--- config.mk ---
export PLATFORM = asap7
export DESIGN_NAME = reset_sequencer_flat
export DESIGN_NICKNAME = d
export VERILOG_FILES = /design/src/rtl/reset_sequencer_pkg.sv /design/src/rtl/reset_sequencer_if.sv /design/src/rtl/reset_sequencer_wdt_counter.sv /design/src/rtl/reset_sequencer.sv /design/src/flat_wrapper.sv
export SDC_FILE = /design/constraint.sdc
export NUM_CORES = 1
export LEC_CHECK = 0
export BUFFER_PORTS_ARGS = -buffer_cell BUFx2_ASAP7_75t_R
export CAP_MARGIN = 20
export CORE_MARGIN = 1.5
export CORE_UTILIZATION = 55
export CORNER = BC
export DETAILED_ROUTE_END_ITERATION = 12
export PLACE_DENSITY = 0.72
export SLEW_MARGIN = 20
export SYNTH_ARGS = -nofsm -noshare
export SYNTH_HDL_FRONTEND = slang
export SYNTH_HIERARCHICAL = 1
export SYNTH_MINIMUM_KEEP_SIZE = 0
export SYNTH_SLANG_ARGS = --single-unit
--- constraint.sdc ---
# times in ps, capacitances in fF
create_clock -name clk -period 300 [get_ports clk]
set_input_delay 60 -clock clk [delete_from_list [all_inputs] [get_ports clk]]
set_output_delay 60 -clock clk [all_outputs]
set_load 2 [all_outputs]
--- src/rtl/reset_sequencer_pkg.sv ---
// Shared types and helpers for the board reset sequencer.
package reset_seq_pkg;

   // Sequencer phases: hold all domains, release them one by one, then run.
   typedef enum logic [1:0] {
      ASSERT  = 2'd0,
      RELEASE = 2'd1,
      RUN     = 2'd2
   } seq_state_t;

   // Reason the most recent assert/release sequence was started.
   typedef enum logic [1:0] {
      C_POR = 2'd0,
      C_SW  = 2'd1,
      C_WDT = 2'd2
   } rst_cause_t;

   // Counter width able to hold the given terminal count without wrapping.
   function automatic int cnt_width(input int term);
      return $clog2(term) + 1;
   endfunction

   function automatic int max2(input int a, input int b);
      return (a > b) ? a : b;
   endfunction

endpackage

--- src/rtl/reset_sequencer_if.sv ---
// Request/status bundle between reset software/watchdog side and the sequencer.
//
// Handshake: there is no valid/ready pairing here. sw_rst is a level sampled
// on every clock edge, wdt_kick is a single-cycle pulse sampled on every edge,
// and all status outputs (rst_n_dom, ready, cause, state) are registered and
// valid every cycle.
interface reset_sequencer_if #(
   parameter int NB_DOM = 3
);
   import reset_seq_pkg::*;

   logic               sw_rst;
   logic               wdt_kick;
   logic [NB_DOM-1:0]  rst_n_dom;
   logic               ready;
   rst_cause_t         cause;
   seq_state_t         state;   // debug view of the sequencer FSM

   // Requester side: issues reset requests and kicks, observes status.
   modport master (
      output sw_rst,
      output wdt_kick,
      input  rst_n_dom,
      input  ready,
      input  cause,
      input  state
   );

   // Sequencer side.
   modport slave (
      input  sw_rst,
      input  wdt_kick,
      output rst_n_dom,
      output ready,
      output cause,
      output state
   );

endinterface

--- src/rtl/reset_sequencer_wdt_counter.sv ---
// Watchdog: counts enabled cycles, cleared by a kick or when disabled.
module wdt_counter
   import reset_seq_pkg::*;
#(
   parameter int WDT_CYCLES = 1000000
) (
   input  logic clk,
   input  logic reset,
   input  logic en,
   input  logic kick,
   output logic timeout
);

   localparam int W = cnt_width(WDT_CYCLES);
   localparam logic [W-1:0] TERM = W'(WDT_CYCLES - 1);

   logic [W-1:0] cnt_q, cnt_d;

   // A kick on the terminal cycle wins over the timeout.
   assign timeout = en && !kick && (cnt_q == TERM);

   // Count while enabled; clear on kick, on disable, or at the terminal count.
   always_comb begin
      cnt_d = cnt_q;
      if (!en || kick || (cnt_q == TERM)) begin
         cnt_d = '0;
      end else begin
         cnt_d = cnt_q + 1'b1;
      end
   end

   // Watchdog count register.
   always_ff @(posedge clk or posedge reset) begin
      if (reset) begin
         cnt_q <= '0;
      end else begin
         cnt_q <= cnt_d;
      end
   end

endmodule

--- src/rtl/reset_sequencer.sv ---
// Board reset sequencer: holds all domains in reset, releases them in order
// with a fixed gap, and re-runs the sequence on software request or watchdog
// timeout. Records the cause of the last sequence.
module reset_sequencer
   import reset_seq_pkg::*;
#(
   parameter int NB_DOM     = 3,
   parameter int HOLD       = 16,
   parameter int GAP        = 8,
   parameter bit WDT_EN     = 1'b1,
   parameter int WDT_CYCLES = 1000000
) (
   input  logic               clk,
   input  logic               reset,
   reset_sequencer_if.slave   bus
);

   localparam int CNT_W = cnt_width(max2(HOLD, GAP));
   localparam int IDX_W = (NB_DOM > 1) ? $clog2(NB_DOM) : 1;

   localparam logic [CNT_W-1:0] HOLD_LAST = CNT_W'(HOLD - 1);
   localparam logic [CNT_W-1:0] GAP_LAST  = CNT_W'(GAP - 1);
   localparam logic [IDX_W-1:0] IDX_LAST  = IDX_W'(NB_DOM - 1);

   seq_state_t         state_q, state_d;
   logic [CNT_W-1:0]   cnt_q, cnt_d;
   logic [IDX_W-1:0]   idx_q, idx_d;
   logic [NB_DOM-1:0]  dom_q, dom_d;
   logic               ready_q, ready_d;
   rst_cause_t         cause_q, cause_d;
   logic               wdt_en;
   logic               wdt_timeout;

   assign wdt_en = (state_q == RUN);

   generate
      if (WDT_EN) begin : g_wdt
         wdt_counter #(
            .WDT_CYCLES (WDT_CYCLES)
         ) u_wdt (
            .clk     (clk),
            .reset   (reset),
            .en      (wdt_en),
            .kick    (bus.wdt_kick),
            .timeout (wdt_timeout)
         );
      end else begin : g_no_wdt
         assign wdt_timeout = 1'b0;
      end
   endgenerate

   // Next state, hold/gap counter, domain index and output values.
   always_comb begin
      state_d = state_q;
      cnt_d   = cnt_q;
      idx_d   = idx_q;
      dom_d   = dom_q;
      cause_d = cause_q;

      if (bus.sw_rst) begin
         // Software request overrides everything, including a watchdog timeout.
         state_d = ASSERT;
         cnt_d   = '0;
         idx_d   = '0;
         dom_d   = '0;
         cause_d = C_SW;
      end else begin
         case (state_q)
            ASSERT: begin
               dom_d = '0;
               if (cnt_q == HOLD_LAST) begin
                  state_d = RELEASE;
                  cnt_d   = '0;
                  idx_d   = '0;
               end else begin
                  cnt_d = cnt_q + 1'b1;
               end
            end

            RELEASE: begin
               // The first cycle of each gap releases the current domain.
               if (cnt_q == '0) begin
                  for (int i = 0; i < NB_DOM; i++) begin
                     if (idx_q == IDX_W'(i)) begin
                        dom_d[i] = 1'b1;
                     end
                  end
               end
               if ((cnt_q == '0) && (idx_q == IDX_LAST)) begin
                  state_d = RUN;
                  cnt_d   = '0;
               end else if (cnt_q == GAP_LAST) begin
                  cnt_d = '0;
                  idx_d = idx_q + 1'b1;
               end else begin
                  cnt_d = cnt_q + 1'b1;
               end
            end

            RUN: begin
               if (wdt_timeout) begin
                  state_d = ASSERT;
                  cnt_d   = '0;
                  idx_d   = '0;
                  dom_d   = '0;
                  cause_d = C_WDT;
               end
            end

            default: begin
               state_d = ASSERT;
               cnt_d   = '0;
               idx_d   = '0;
               dom_d   = '0;
            end
         endcase
      end

      // ready trails RUN entry by one edge and drops on the edge that leaves RUN.
      ready_d = (state_q == RUN) && (state_d == RUN);
   end

   // State and output registers; async reset forces a power-on sequence.
   always_ff @(posedge clk or posedge reset) begin
      if (reset) begin
         state_q <= ASSERT;
         cnt_q   <= '0;
         idx_q   <= '0;
         dom_q   <= '0;
         ready_q <= 1'b0;
         cause_q <= C_POR;
      end else begin
         state_q <= state_d;
         cnt_q   <= cnt_d;
         idx_q   <= idx_d;
         dom_q   <= dom_d;
         ready_q <= ready_d;
         cause_q <= cause_d;
      end
   end

   assign bus.rst_n_dom = dom_q;
   assign bus.ready     = ready_q;
   assign bus.cause     = cause_q;
   assign bus.state     = state_q;

endmodule

--- src/flat_wrapper.sv ---
// flat-port wrapper written by rule: the top's interface ports become plain ports
module reset_sequencer_flat import reset_seq_pkg::*;
#(
   parameter int NB_DOM     = 3,
   parameter int HOLD       = 16,
   parameter int GAP        = 8,
   parameter bit WDT_EN     = 1'b1,
   parameter int WDT_CYCLES = 1000000
)
  (clk, reset, bus_sw_rst, bus_wdt_kick, bus_rst_n_dom, bus_ready, bus_cause, bus_state);
  reset_sequencer_if #(.NB_DOM(NB_DOM)) bus_i ();
  input  logic clk;
  input  logic reset;
  input wire logic [$bits(bus_i.sw_rst)-1:0] bus_sw_rst;
  input wire logic [$bits(bus_i.wdt_kick)-1:0] bus_wdt_kick;
  output wire logic [$bits(bus_i.rst_n_dom)-1:0] bus_rst_n_dom;
  output wire logic [$bits(bus_i.ready)-1:0] bus_ready;
  output wire logic [$bits(bus_i.cause)-1:0] bus_cause;
  output wire logic [$bits(bus_i.state)-1:0] bus_state;
  assign bus_i.sw_rst = bus_sw_rst;
  assign bus_i.wdt_kick = bus_wdt_kick;
  assign bus_rst_n_dom = bus_i.rst_n_dom;
  assign bus_ready = bus_i.ready;
  assign bus_cause = bus_i.cause;
  assign bus_state = bus_i.state;
  reset_sequencer #(.NB_DOM(NB_DOM), .HOLD(HOLD), .GAP(GAP), .WDT_EN(WDT_EN), .WDT_CYCLES(WDT_CYCLES)) u_core (.clk(clk), .reset(reset), .bus(bus_i));
endmodule
### Word-level counts from Yosys, hierarchy flattened

Cells that the tools add are included.

| word-level totals | value |
|---|---|
| flip-flop bits (word level) | 36 |
| bits of input ports | 4 |
| logic and storage cells | 74 |

| operators by class | value |
|---|---|
| $add $sub $neg | 3 |
| eq/ne operators | 16 |
| mux-type cells | 28 |
| reductions and logical operators | 18 |

Operators with widths:

| cell | number |
|---|---|
| two-way mux 5 bit | 5 |
| two-way mux 2 bit | 12 |
| adder 21 x 1 -> 21 bit (second input constant) | 1 |
| == test 21 x 20 -> 1 bit (second input constant) | 1 |
| two-way mux 21 bit | 1 |
| != test 3 x 2 -> 1 bit (second input constant) | 7 |
| one-hot mux 5 bit (3 select lines) | 1 |
| one-hot mux 2 bit (3 select lines) | 2 |
| two-way mux 3 bit | 3 |
| AND reduction 3 bit | 3 |
| == test 2 bit (second input constant) | 3 |
| one-hot mux 3 bit (2 select lines) | 1 |
| adder 5 x 1 -> 5 bit (second input constant) | 1 |
| == test 5 x 3 -> 1 bit (second input constant) | 1 |
| == test 5 x 4 -> 1 bit (second input constant) | 1 |
| logical NOT 5 bit | 1 |
| == test 2 x 1 -> 1 bit (second input constant) | 2 |
| logical AND 1 bit | 4 |
| logical NOT 2 bit | 2 |
| AND reduction 4 bit | 1 |
| nonzero test 2 bit | 2 |
| two-way mux 1 bit | 3 |
| != test 3 bit (second input constant) | 1 |
| adder 2 x 1 -> 2 bit (second input constant) | 1 |
| 3 further kinds | 5 |

### Depth between registers and ports, before layout

Gate-level depths: netlist (run 1).

| logic depth | value |
|---|---|
| word-level depth | 8 |
| mapped depth | 11 |
| mapped depth without buffers | 9 |

### Modules after synthesis

Netlist (run 1), hierarchy kept.

By module, submodules not included:

| module | times used | cells each | area each (sq um) | seq. area each (sq um) |
|---|---|---|---|---|
| wdt_counter | 1 | 114 | 17.306 | 7.961 |
| reset_sequencer | 1 | 98 | 12.991 | 5.686 |

### Worst setup path before layout (run 1)

OpenSTA, ideal clock, no wires.

| timing path | value |
|---|---|
| path type | reg2reg |
| start | register u_core.g_wdt.u_wdt.cnt_q[0] |
| end | register u_core.dom_q[1], in the netlist u_core/bus.rst_n_dom[1] |
| setup time | 15.2 ps |
| arrival | 258.7 ps |
| data required time | 284.8 ps |
| slack | 26.1 ps |
| cell stages (with the launch flop) | 12 |
| path buffers | 3 |
| cell sequence | DFFASRHQNx1 OR5x1 OR2x2 OR4x1 BUFx6f BUFx12f NOR2x1 INVx1 AND4x1 BUFx3 OR4x1 AOI21x1 |

| between the ends | value |
|---|---|
| word-level cells in the longest chain between the ends | 4 |

Ends and longest elaborated chain:

| element | RTL line | text |
|---|---|---|
| start, declared | reset_sequencer_wdt_counter.sv:17 | `logic [W-1:0] cnt_q, cnt_d;` |
| start signal, assigned | reset_sequencer_wdt_counter.sv:37 | `cnt_q <= cnt_d;` |
| == test 21 x 20 -> 1 bit | reset_sequencer_wdt_counter.sv:20 | `assign timeout = en && !kick && (cnt_q == TERM);` |
| logical AND 1 bit | reset_sequencer_wdt_counter.sv:20 |  |
| named net u_core.wdt_timeout | reset_sequencer.sv:32 | `logic wdt_timeout;` |
| != test 3 x 2 -> 1 bit (no source line) | -- |  |
| AND reduction 3 bit (no source line) | -- |  |
| end signal, assigned | reset_sequencer.sv:136 | `dom_q <= dom_d;` |
| end, declared | reset_sequencer.sv:28 | `logic [NB_DOM-1:0] dom_q, dom_d;` |

The timed path passes the listed nets, and every way through them passes these cells.
A chain may end at the register's enable or synchronous reset.

### Final worst setup path (run 1)

| timing path | value |
|---|---|
| start | register u_core.g_wdt.u_wdt.cnt_q[1] |
| end | register u_core.dom_q[1], in the netlist u_core/bus.rst_n_dom[1] |

The elaborated chain is that of the path after synthesis.

==> results.ini, run 1 <==
[sta]
rsz0062_at_grt=false
min_period_ps=265.5
period_share=0.8849
setup_tns_ps=0
setup_viol=0
finalHoldViolCount=0
worstMarginPinSlew_ps=130.0
slew_viol_final=0
slew_headroom=0.5937
fmaxAchievable_mhz=3767
whs_ps=27.48
skew_ps=3.315

[worst_hold_path]
min_to=u_core/bus.cause[1]$_DFFE_PP0P_
min-delay-start=bus_sw_rst
hold_class=in2reg
hold_path_depth=2

[cells_and_area]
fin_nets=263
seqCellArea_um2=13.65
area_growth_syn_to_layout_pct=12.85
fillers=324
multi_input_comb_area_um2=14.19
antenna_cells=0
layout-drive-gt1-share=0.2731

[floorplanning]
num_io_pins=12
core_um2=53.93
initial_core_util=0.5618
die_y_um=10.42
dieWidth_um=10.42
rows=27
dieArea_um2=108.6

[synth]
yosysTopAreaCellShare=0.4504
synth_common_cells=DFFASRHQNx1, INVx1, AO21x1, NAND2x1, AND4x2
yosysMostFrequentCell=DFFASRHQNx1
synth_area_leaders=DFFASRHQNx1, AND4x2, INVx1
syn_area_um2=30.30
yosysUniqueCellTypes=36
ys_seq_area_frac=0.4504
ys_ff_latch=36
syn_area_per_cell_um2=0.1429
async_flop_share=1.000
ys_warn_count=34
synth-main-ff-cell=DFFASRHQNx1
syn_inst=212
yosys.area.top_type=DFFASRHQNx1

[worst_setup_path]
crit_type=reg2reg
cp.arrival_ps=291
cp_max_fo=11
cp-start-kind=register
r2r-end=u_core/bus.rst_n_dom[1]$_DFFE_PP0P_
r2r_start=u_core/g_wdt.u_wdt/cnt_q[1]$_DFF_PP0_
crit_start=u_core/g_wdt.u_wdt/cnt_q[1]$_DFF_PP0_
crit_path_end_kind=register
cp.required_ps=326
r2r_cells=8
rrSetupSlack_ps=35

[detailed_routing]
ant_nets=0
drc_errors=0
wl_m2_um=220
wl_m3_um=228
m4WireLength_um=46
drt_iter0_markers=41
firstDrtPassIters=4
via_per_inst=6.879
vias=2160
routedWlPerCell_um=1.602
finalWirelength_um=503

[place]
place_congestion=0.5326
numPortBuffers=11
post-dp-hpwl_um=360.1

[pwr]
p_leak_nw=15.89
p_per_area_nw_per_um2=8450
ir_worst_vdd_mv=2.155

[status]
outcome=finished clean

[global_routing]
grt_pass1_wl_um=877
grt_max_degree=22
grt_pass1_vias=1871
grt_use_total=0.05967
gr-total-overflow=0

[clocking]
cts-hold-fix-buffers=0
ctsLongestPathBuffers=2
cts_num_sinks=36
h-tree-depth=2
postCtsSetupRepairBufs=0
clkLatencyLatePin_ps=38
cts_buffers=5
cts-resized-gates=0
clk_pin_slew_worst_paths_ps=24
cts-root-buf=BUFx2
cts_tree=done

[flow_run]
drv_cap=0

## worst max-delay path, stage by stage (launching register included)
cell and delay, ps:
DFFASRHQNx1 57, OR5x1 46, OR2x2 25, OR4x1 28, NOR2x1 9, INVx1 10
AND4x1 34, OR4x1 34, AOI21x1 10
## where the power goes
group	switching, W	leakage, nW	internal [W]
clock	0.0000590	0.457	0.0000458
sequential	0.0000160	3.63	0.000113
combinational	0.0000292	11.8	0.0000263
## through the flow
stage / cell area, um2 / util / worst slack [ps] / cells / power (W)
global route: 34.19 / 0.6340 / 26.29 / 314 / 0.0002980
detailed placement: 33.50 / 0.6212 / 41.01 / 306 / 0.0001870
floorplan: 31.78 / - / 26.13 / 246 / 0.0001868
global placement: 33.50 / 0.6212 / 43.89 / 306 / 0.0001866
CTS: 34.19 / 0.6340 / 37.52 / 314 / 0.0002888
finish: 34.19 / 0.6340 / 34.54 / 314 / 0.0002889
## flip-flops by register name (all words and copies together), names as in the netlist
register	count
u_core/bus.state	2
u_core/cnt_q	5
u_core/bus.rst_n_dom	3
u_core/bus.cause	2
u_core/bus.ready	1
u_core/g_wdt.u_wdt/cnt_q	21
u_core/idx_q	2
## worst max-delay path by stage
stage	end	slack, ps	depth (start not counted)
floorplan	u_core/bus.rst_n_dom[1]$_DFFE_PP0P_	26	11
global placement	u_core/bus.rst_n_dom[1]$_DFFE_PP0P_	44	8
detailed placement	u_core/bus.rst_n_dom[1]$_DFFE_PP0P_	41	8
CTS	u_core/bus.rst_n_dom[1]$_DFFE_PP0P_	38	8
global route	u_core/bus.rst_n_dom[1]$_DFFE_PP0P_	26	8
finish	u_core/bus.rst_n_dom[1]$_DFFE_PP0P_	35	8
## layout by cell type, fill, tap and decap left out, types with 5 or more instances in the layout
cell type,instances
AOI21x1,5
AND3x1,9
OAI21x1,6
AND4x2,12
AND3x2,5
TIEHIx1,36
NOR2x1,6
OR2x2,5
BUFx2,18
NAND2x1,13
OR4x1,11
AO21x1,13
DFFASRHQNx1,36
AND5x1,5
INVx1,30
AND2x2,6
OR3x1,9
## kinds of logic (layout without fill, tap and decap cells)
logic type | Yosys count | after routing | synth area share
AO/OA/AOI/OAI | 34 | 34 | 0.1280
XOR/XNOR | 4 | 4 | 0.02117
buffers and inverters | 40 | 54 | 0.07844
flip-flops | 36 | 36 | 0.4504
other | 2 | 36 | 0.002887
AND/OR/NAND/NOR | 96 | 96 | 0.3191
## layout make-up
class,instances,share of cell area
Multi-Input combinational cell,134,0.4149
Sequential cell,36,0.3991
Tap cell,54,0.04606
Tie cell,36,0.04606
Inverter,31,0.04009
Timing Repair Buffer,15,0.03369
Clock buffer,8,0.02004
## layer usage
| metal | share of wire | GRT usage |
|---|---|---|
| M2 | 0.44 | 0.1453 |
| M3 | 0.45 | 0.1074 |
| M4 | 0.091 | 0.02498 |
| M5 | 0.016 | 0.01482 |
| M6 | 0 | 0 |
| M7 | 0 | 0 |
Power figures use the tool's default switching activity.
==> run 2: changes to the inputs <==
- CTS_BUF_LIST: default -> BUFx4_ASAP7_75t_R BUFx8_ASAP7_75t_R BUFx16f_ASAP7_75t_R
- SYNTH_HIERARCHICAL: 1 -> default
- SYNTH_MINIMUM_KEEP_SIZE: 0 -> default
- clock period: 300 -> 320 ps (I/O delays scaled with it)
==> run 2 against run 1 <==
Count of clock-buffer cells in the layout down 1. Register-to-register slack better by 40 ps. Wire length down 4.8%. First-iteration DRC count up 39%. Via count down 9.2%. Fmax up 8.3%. Combinational power down 67%.
==> results.ini, run 2 <==
[place]
post-dp-hpwl_um=363.2
place_congestion=0.5382
place_area_um2=31.77
dp_slack_ps=76.35
numPortBuffers=11

[sta]
skew_ps=2.600
worstMarginPinSlew_ps=122.2
slew_headroom=0.6182
setup_tns_ps=0
finalHoldViolCount=0
slew_viol_final=0
rsz0062_at_grt=false
setup_viol=0
fin_ws_ps=74.77
period_share=0.7663
fmaxAchievable_mhz=4078
min_period_ps=245.2

[floorplanning]
die_y_um=10.15
rows=26
num_io_pins=12
dieArea_um2=103.1
dieWidth_um=10.15
core_um2=50.04
initial_core_util=0.5623

[detailed_routing]
routedWlPerCell_um=1.602
vias=1961
drt_iter0_markers=57
ant_nets=0
via_per_inst=6.559
drc_errors=0
finalWirelength_um=479
firstDrtPassIters=4

[status]
outcome=finished clean

[flow_run]
drv_cap=0

[pwr]
p_comb_frac=0.077
clkPwrFrac=0.518
ir_worst_vdd_mv=2.104
p_per_area_nw_per_um2=7303
p_int_w=0.0001683
netSwitchingFraction=0.2953
p_leak_nw=14.63
p_seq_frac=0.404
switchingPower_w=0.00007054

[clocking]
cts_tree=done
clkLatencyLatePin_ps=41
cts-root-buf=BUFx4
ctsLongestPathBuffers=2
cts_num_sinks=36
h-tree-depth=2
cts_buffers=5
postCtsSetupRepairBufs=0
clk_pin_slew_worst_paths_ps=17
cts-resized-gates=0
cts-hold-fix-buffers=0

[worst_setup_path]
crit_path_end_kind=register
cp-start-kind=register
crit_start=u_core.g_wdt.u_wdt.cnt_q[0]$_DFF_PP0_
rrSetupSlack_ps=75
cp.required_ps=350
crit_type=reg2reg
cp.arrival_ps=275
cp_max_fo=7
r2r_cells=5
r2r-end=u_core.g_wdt.u_wdt.cnt_q[17]$_DFF_PP0_
r2r_start=u_core.g_wdt.u_wdt.cnt_q[0]$_DFF_PP0_
worstSetupEndpoint=u_core.g_wdt.u_wdt.cnt_q[17]$_DFF_PP0_

[synth]
ys_seq_area_frac=0.4850
ys_warn_count=1
syn_inst=196
yosysTopAreaCellShare=0.4850
ys_ff_latch=36
syn_area_per_cell_um2=0.1436
syn_area_um2=28.14
yosys.area.top_type=DFFASRHQNx1
yosysMostFrequentCell=DFFASRHQNx1
async_flop_share=1.000
synth_area_leaders=DFFASRHQNx1, AND3x1, NAND2x1
synth_common_cells=DFFASRHQNx1, AND3x1, INVx1
synth-main-ff-cell=DFFASRHQNx1
yosysUniqueCellTypes=28

[cells_and_area]
fin_area_um2=32.70
area_growth_syn_to_layout_pct=16.22
largest-register=u_core.g_wdt.u_wdt.cnt_q
fin_nets=250
largest_reg_flops=21
layout-drive-gt1-share=0.2065
antenna_cells=0
layout_common_cells=DFFASRHQNx1, TIEHIx1, AND3x1, INVx1, NAND2x1

[global_routing]
gr-total-overflow=0
grt_max_degree=21
grt_pass1_vias=1743
grt_pass1_wl_um=788
grt_use_total=0.05985

[worst_hold_path]
hold_class=in2reg

## run 2: logic make-up after synthesis
group	synth area share
AND/OR/NAND/NOR	0.3073
flip-flops	0.4850
AO/OA/AOI/OAI	0.1368
buffers and inverters	0.04663
XOR/XNOR	0.02280
other	0.001554
## run 2: worst max-delay path, cell delays in order, from the launching register on
cell and delay (ps):
DFFASRHQNx1 55, OR5x1 50, OR5x1 49, OR4x1 37, XOR2x2 28, AND2x2 14
## run 2: power groups by stage
stage / clock network (W) / logic [W] / registers [W]
after CTS: 0.000125 / 0.0000183 / 0.0000966
final: 0.000124 / 0.0000185 / 0.0000966
after global placement: 0 / 0.0000182 / 0.0000993
after global routing: 0.000130 / 0.0000198 / 0.0000965
after detailed placement: 0 / 0.0000183 / 0.0000993
after floorplan: 0 / 0.0000154 / 0.0000992
## run 2: area by class of cell
class,instances,area (um2)
Tap cell,52,1.516
Sequential cell,36,13.65
Timing Repair Buffer,12,0.8894
Inverter,23,1.006
Clock inverter,1,0.07290
Clock buffer,7,0.8602
Tie cell,36,1.575
Fill cell,292,17.34
Multi-Input combinational cell,132,13.14
## run 2: worst min path at each step
| stage | start | end | depth (start not counted) |
|---|---|---|---|
| 2_1_floorplan | u_core.cnt_q[3]$_DFFE_PP0P_ | u_core.cnt_q[3]$_DFFE_PP0P_ | 1 |
| 3_3_place_gp | u_core.bus.cause[0]$_DFFE_PP0P_ | u_core.bus.cause[0]$_DFFE_PP0P_ | 2 |
| 3_5_place_dp | u_core.bus.cause[0]$_DFFE_PP0P_ | u_core.bus.cause[0]$_DFFE_PP0P_ | 2 |
| 4_1_cts | bus_sw_rst | u_core.bus.cause[0]$_DFFE_PP0P_ | 2 |
| 5_1_grt | bus_sw_rst | u_core.bus.cause[0]$_DFFE_PP0P_ | 2 |
| 6_report | bus_sw_rst | u_core.bus.cause[0]$_DFFE_PP0P_ | 2 |
## run 2: metrics by stage
step	instances	hold slack [ps]	util	total power [W]
after detailed placement	291	48.04	0.6349	0.0001176
final	299	36.22	0.6536	0.0002388
after global placement	291	48.33	0.6349	0.0001176
after floorplan	231	45.14	-	0.0001147
after global routing	299	33.61	0.6536	0.0002460
after CTS	299	35.87	0.6536	0.0002399
## run 2: layer usage
metal | wire length [um] | up-vias | global-route usage
M5 | 8 | 0 | 0.01537
M7 | 0 | - | 0
M3 | 226 | 108 | 0.1124
M1 | - | 756 | -
M4 | 48 | 13 | 0.02043
M6 | 0 | 0 | 0
M2 | 195 | 1084 | 0.1449
==> run 3: changes to the inputs <==
- CORE_UTILIZATION: 55 -> 54
- PLACE_DENSITY: 0.72 -> 0.74
- clock period: 320 -> 212 ps (I/O delays scaled with it)
==> run 3 against run 2 <==
Critical path type unchanged. Fmax grew 17%. Setup slack worse by 72 ps. Core utilization grew 4.3 points. Cell area is 7.3% higher. First-iteration DRC count up 39%. Non-clock buffer count up 28. Global-route usage rose by 0.32 points. Hold slack lost 20 ps. Wire length grew 8.1%.
==> results.ini, run 3 (same netlist as run 2, synthesis figures left out) <==
[clocking]
cts_num_sinks=36
cts-root-buf=BUFx4
cts-resized-gates=0
h-tree-depth=2
cts-hold-fix-buffers=0
clk_pin_slew_worst_paths_ps=16
clkLatencyLatePin_ps=42
ctsLongestPathBuffers=2
cts_buffers=5
cts_tree=done
postCtsSetupRepairBufs=0

[pwr]
netSwitchingFraction=0.3158
p_int_w=0.0002222
p_leak_nw=18.97
p_seq_frac=0.449
p_per_area_nw_per_um2=9256
p_comb_frac=0.087
clkPwrFrac=0.464
ir_worst_vdd_mv=2.572
switchingPower_w=0.0001026

[place]
numPortBuffers=11
post-dp-hpwl_um=389.9
place_area_um2=34.34
place_congestion=0.5356
place_inst=319

[worst_setup_path]
slowest_delay_ps=45
crit_type=reg2reg
crit_top_cell=OR5x1
worstSetupEndpoint=u_core.g_wdt.u_wdt.cnt_q[17]$_DFF_PP0_
critPathSlowestCell=DFFASRHQNx1
r2r_cells=5
crit_path_end_kind=register
r2r-end=u_core.g_wdt.u_wdt.cnt_q[17]$_DFF_PP0_
cp_max_fo=3
r2r_start=u_core.g_wdt.u_wdt.cnt_q[8]$_DFF_PP0_
rrSetupSlack_ps=3
crit_start=u_core.g_wdt.u_wdt.cnt_q[8]$_DFF_PP0_
cp_cell_sequence=OR5x1 > OR5x1 > OR4x1 > XOR2x2 > AND2x2
cp.required_ps=241
cp.arrival_ps=238
cp-start-kind=register

[cells_and_area]
postLayoutCoreUtil=0.6961
largest-register=u_core.g_wdt.u_wdt.cnt_q
largest_reg_flops=21
fin_nets=278
antenna_cells=0
area_growth_syn_to_layout_pct=24.72
layout-drive-gt1-share=0.2920
fin_area_um2=35.09
final_cells=326
layout_common_cells=DFFASRHQNx1, TIEHIx1, AND3x1, BUFx3, INVx1

[floorplanning]
rows=26
dieArea_um2=104.4
initial_core_util=0.5581
core_um2=50.42
dieWidth_um=10.22
die_y_um=10.22
num_io_pins=12

[detailed_routing]
wl_m3_um=246
wl_m2_um=221
routedWlPerCell_um=1.589
ant_nets=0
firstDrtPassIters=3
m4WireLength_um=43
drt_iter0_markers=79
finalWirelength_um=518
via_per_inst=6.436
vias=2098
drc_errors=0

[sta]
whs_ps=15.74
setup_tns_ps=0
finalHoldViolCount=0
min_period_ps=209.1
rsz0062_at_grt=false
worstMarginPinSlew_ps=79.11
slew_viol_final=0
period_share=0.9862
slew_headroom=0.7528
fmaxAchievable_mhz=4783
skew_ps=2.948
setup_viol=0

[worst_hold_path]
hold_class=in2reg

[global_routing]
grt_use_total=0.06301
grt_max_degree=37
grt_pass1_vias=1848
grt_pass1_wl_um=839
gr-total-overflow=0

[status]
outcome=finished clean

[flow_run]
drv_cap=0

[run 3: metal layers]
layer,vias up,GRT usage,share of wire
M7,-,0,0
M6,0,0,0
M5,0,0.01320,0.012
M4,9,0.01831,0.083
M3,110,0.1155,0.47
M2,1168,0.1611,0.43
M1,811,-,-
[run 3: layout make-up]
type | instances | area (um2)
timing repair buffer | 40 | 3.455
clock inverter | 1 | 0.05832
clock buffer | 6 | 0.6124
multi-input combinational | 132 | 13.22
tap | 52 | 1.516
tie | 36 | 1.575
inverter | 23 | 1.006
fill | 275 | 15.32
sequential | 36 | 13.65
[run 3: how the worst min path moves through the flow]
stage,from,cells after the start,slack [ps],to
2_1_floorplan,bus_sw_rst,1,44,u_core.bus.cause[0]$_DFFE_PP0P_
3_3_place_gp,u_core.bus.cause[0]$_DFFE_PP0P_,2,48,u_core.bus.cause[0]$_DFFE_PP0P_
3_5_place_dp,u_core.bus.rst_n_dom[2]$_DFFE_PP0P_,2,49,u_core.bus.rst_n_dom[2]$_DFFE_PP0P_
4_1_cts,bus_sw_rst,2,15,u_core.bus.cause[0]$_DFFE_PP0P_
5_1_grt,bus_sw_rst,2,15,u_core.bus.cause[0]$_DFFE_PP0P_
6_report,bus_sw_rst,2,16,u_core.bus.cause[0]$_DFFE_PP0P_
[run 3: through the flow]
| stage | total power [W] | worst slack, ps |
|---|---|---|
| finish | 0.0003248 | 2.935 |
| floorplan | 0.0001731 | -20.96 |
| CTS | 0.0003250 | 3.119 |
| detailed placement | 0.0001777 | 4.675 |
| global route | 0.0003342 | 0.07536 |
| global placement | 0.0001777 | 7.153 |
[run 3: power by group through the flow]
| stage | registers (W) | clock network (W) | logic [W] |
|---|---|---|---|
| after floorplan | 0.000150 | 0 | 0.0000233 |
| after global placement | 0.000150 | 0 | 0.0000278 |
| after detailed placement | 0.000150 | 0 | 0.0000278 |
| after CTS | 0.000146 | 0.000151 | 0.0000279 |
| after global routing | 0.000146 | 0.000158 | 0.0000300 |
| final | 0.000146 | 0.000151 | 0.0000282 |
[run 3: critical path: cells and delay by family (launching register included)]
family | cells | cell delay [ps]
simple gates | 4 | 124
flops | 1 | 45
xor+xnor | 1 | 27
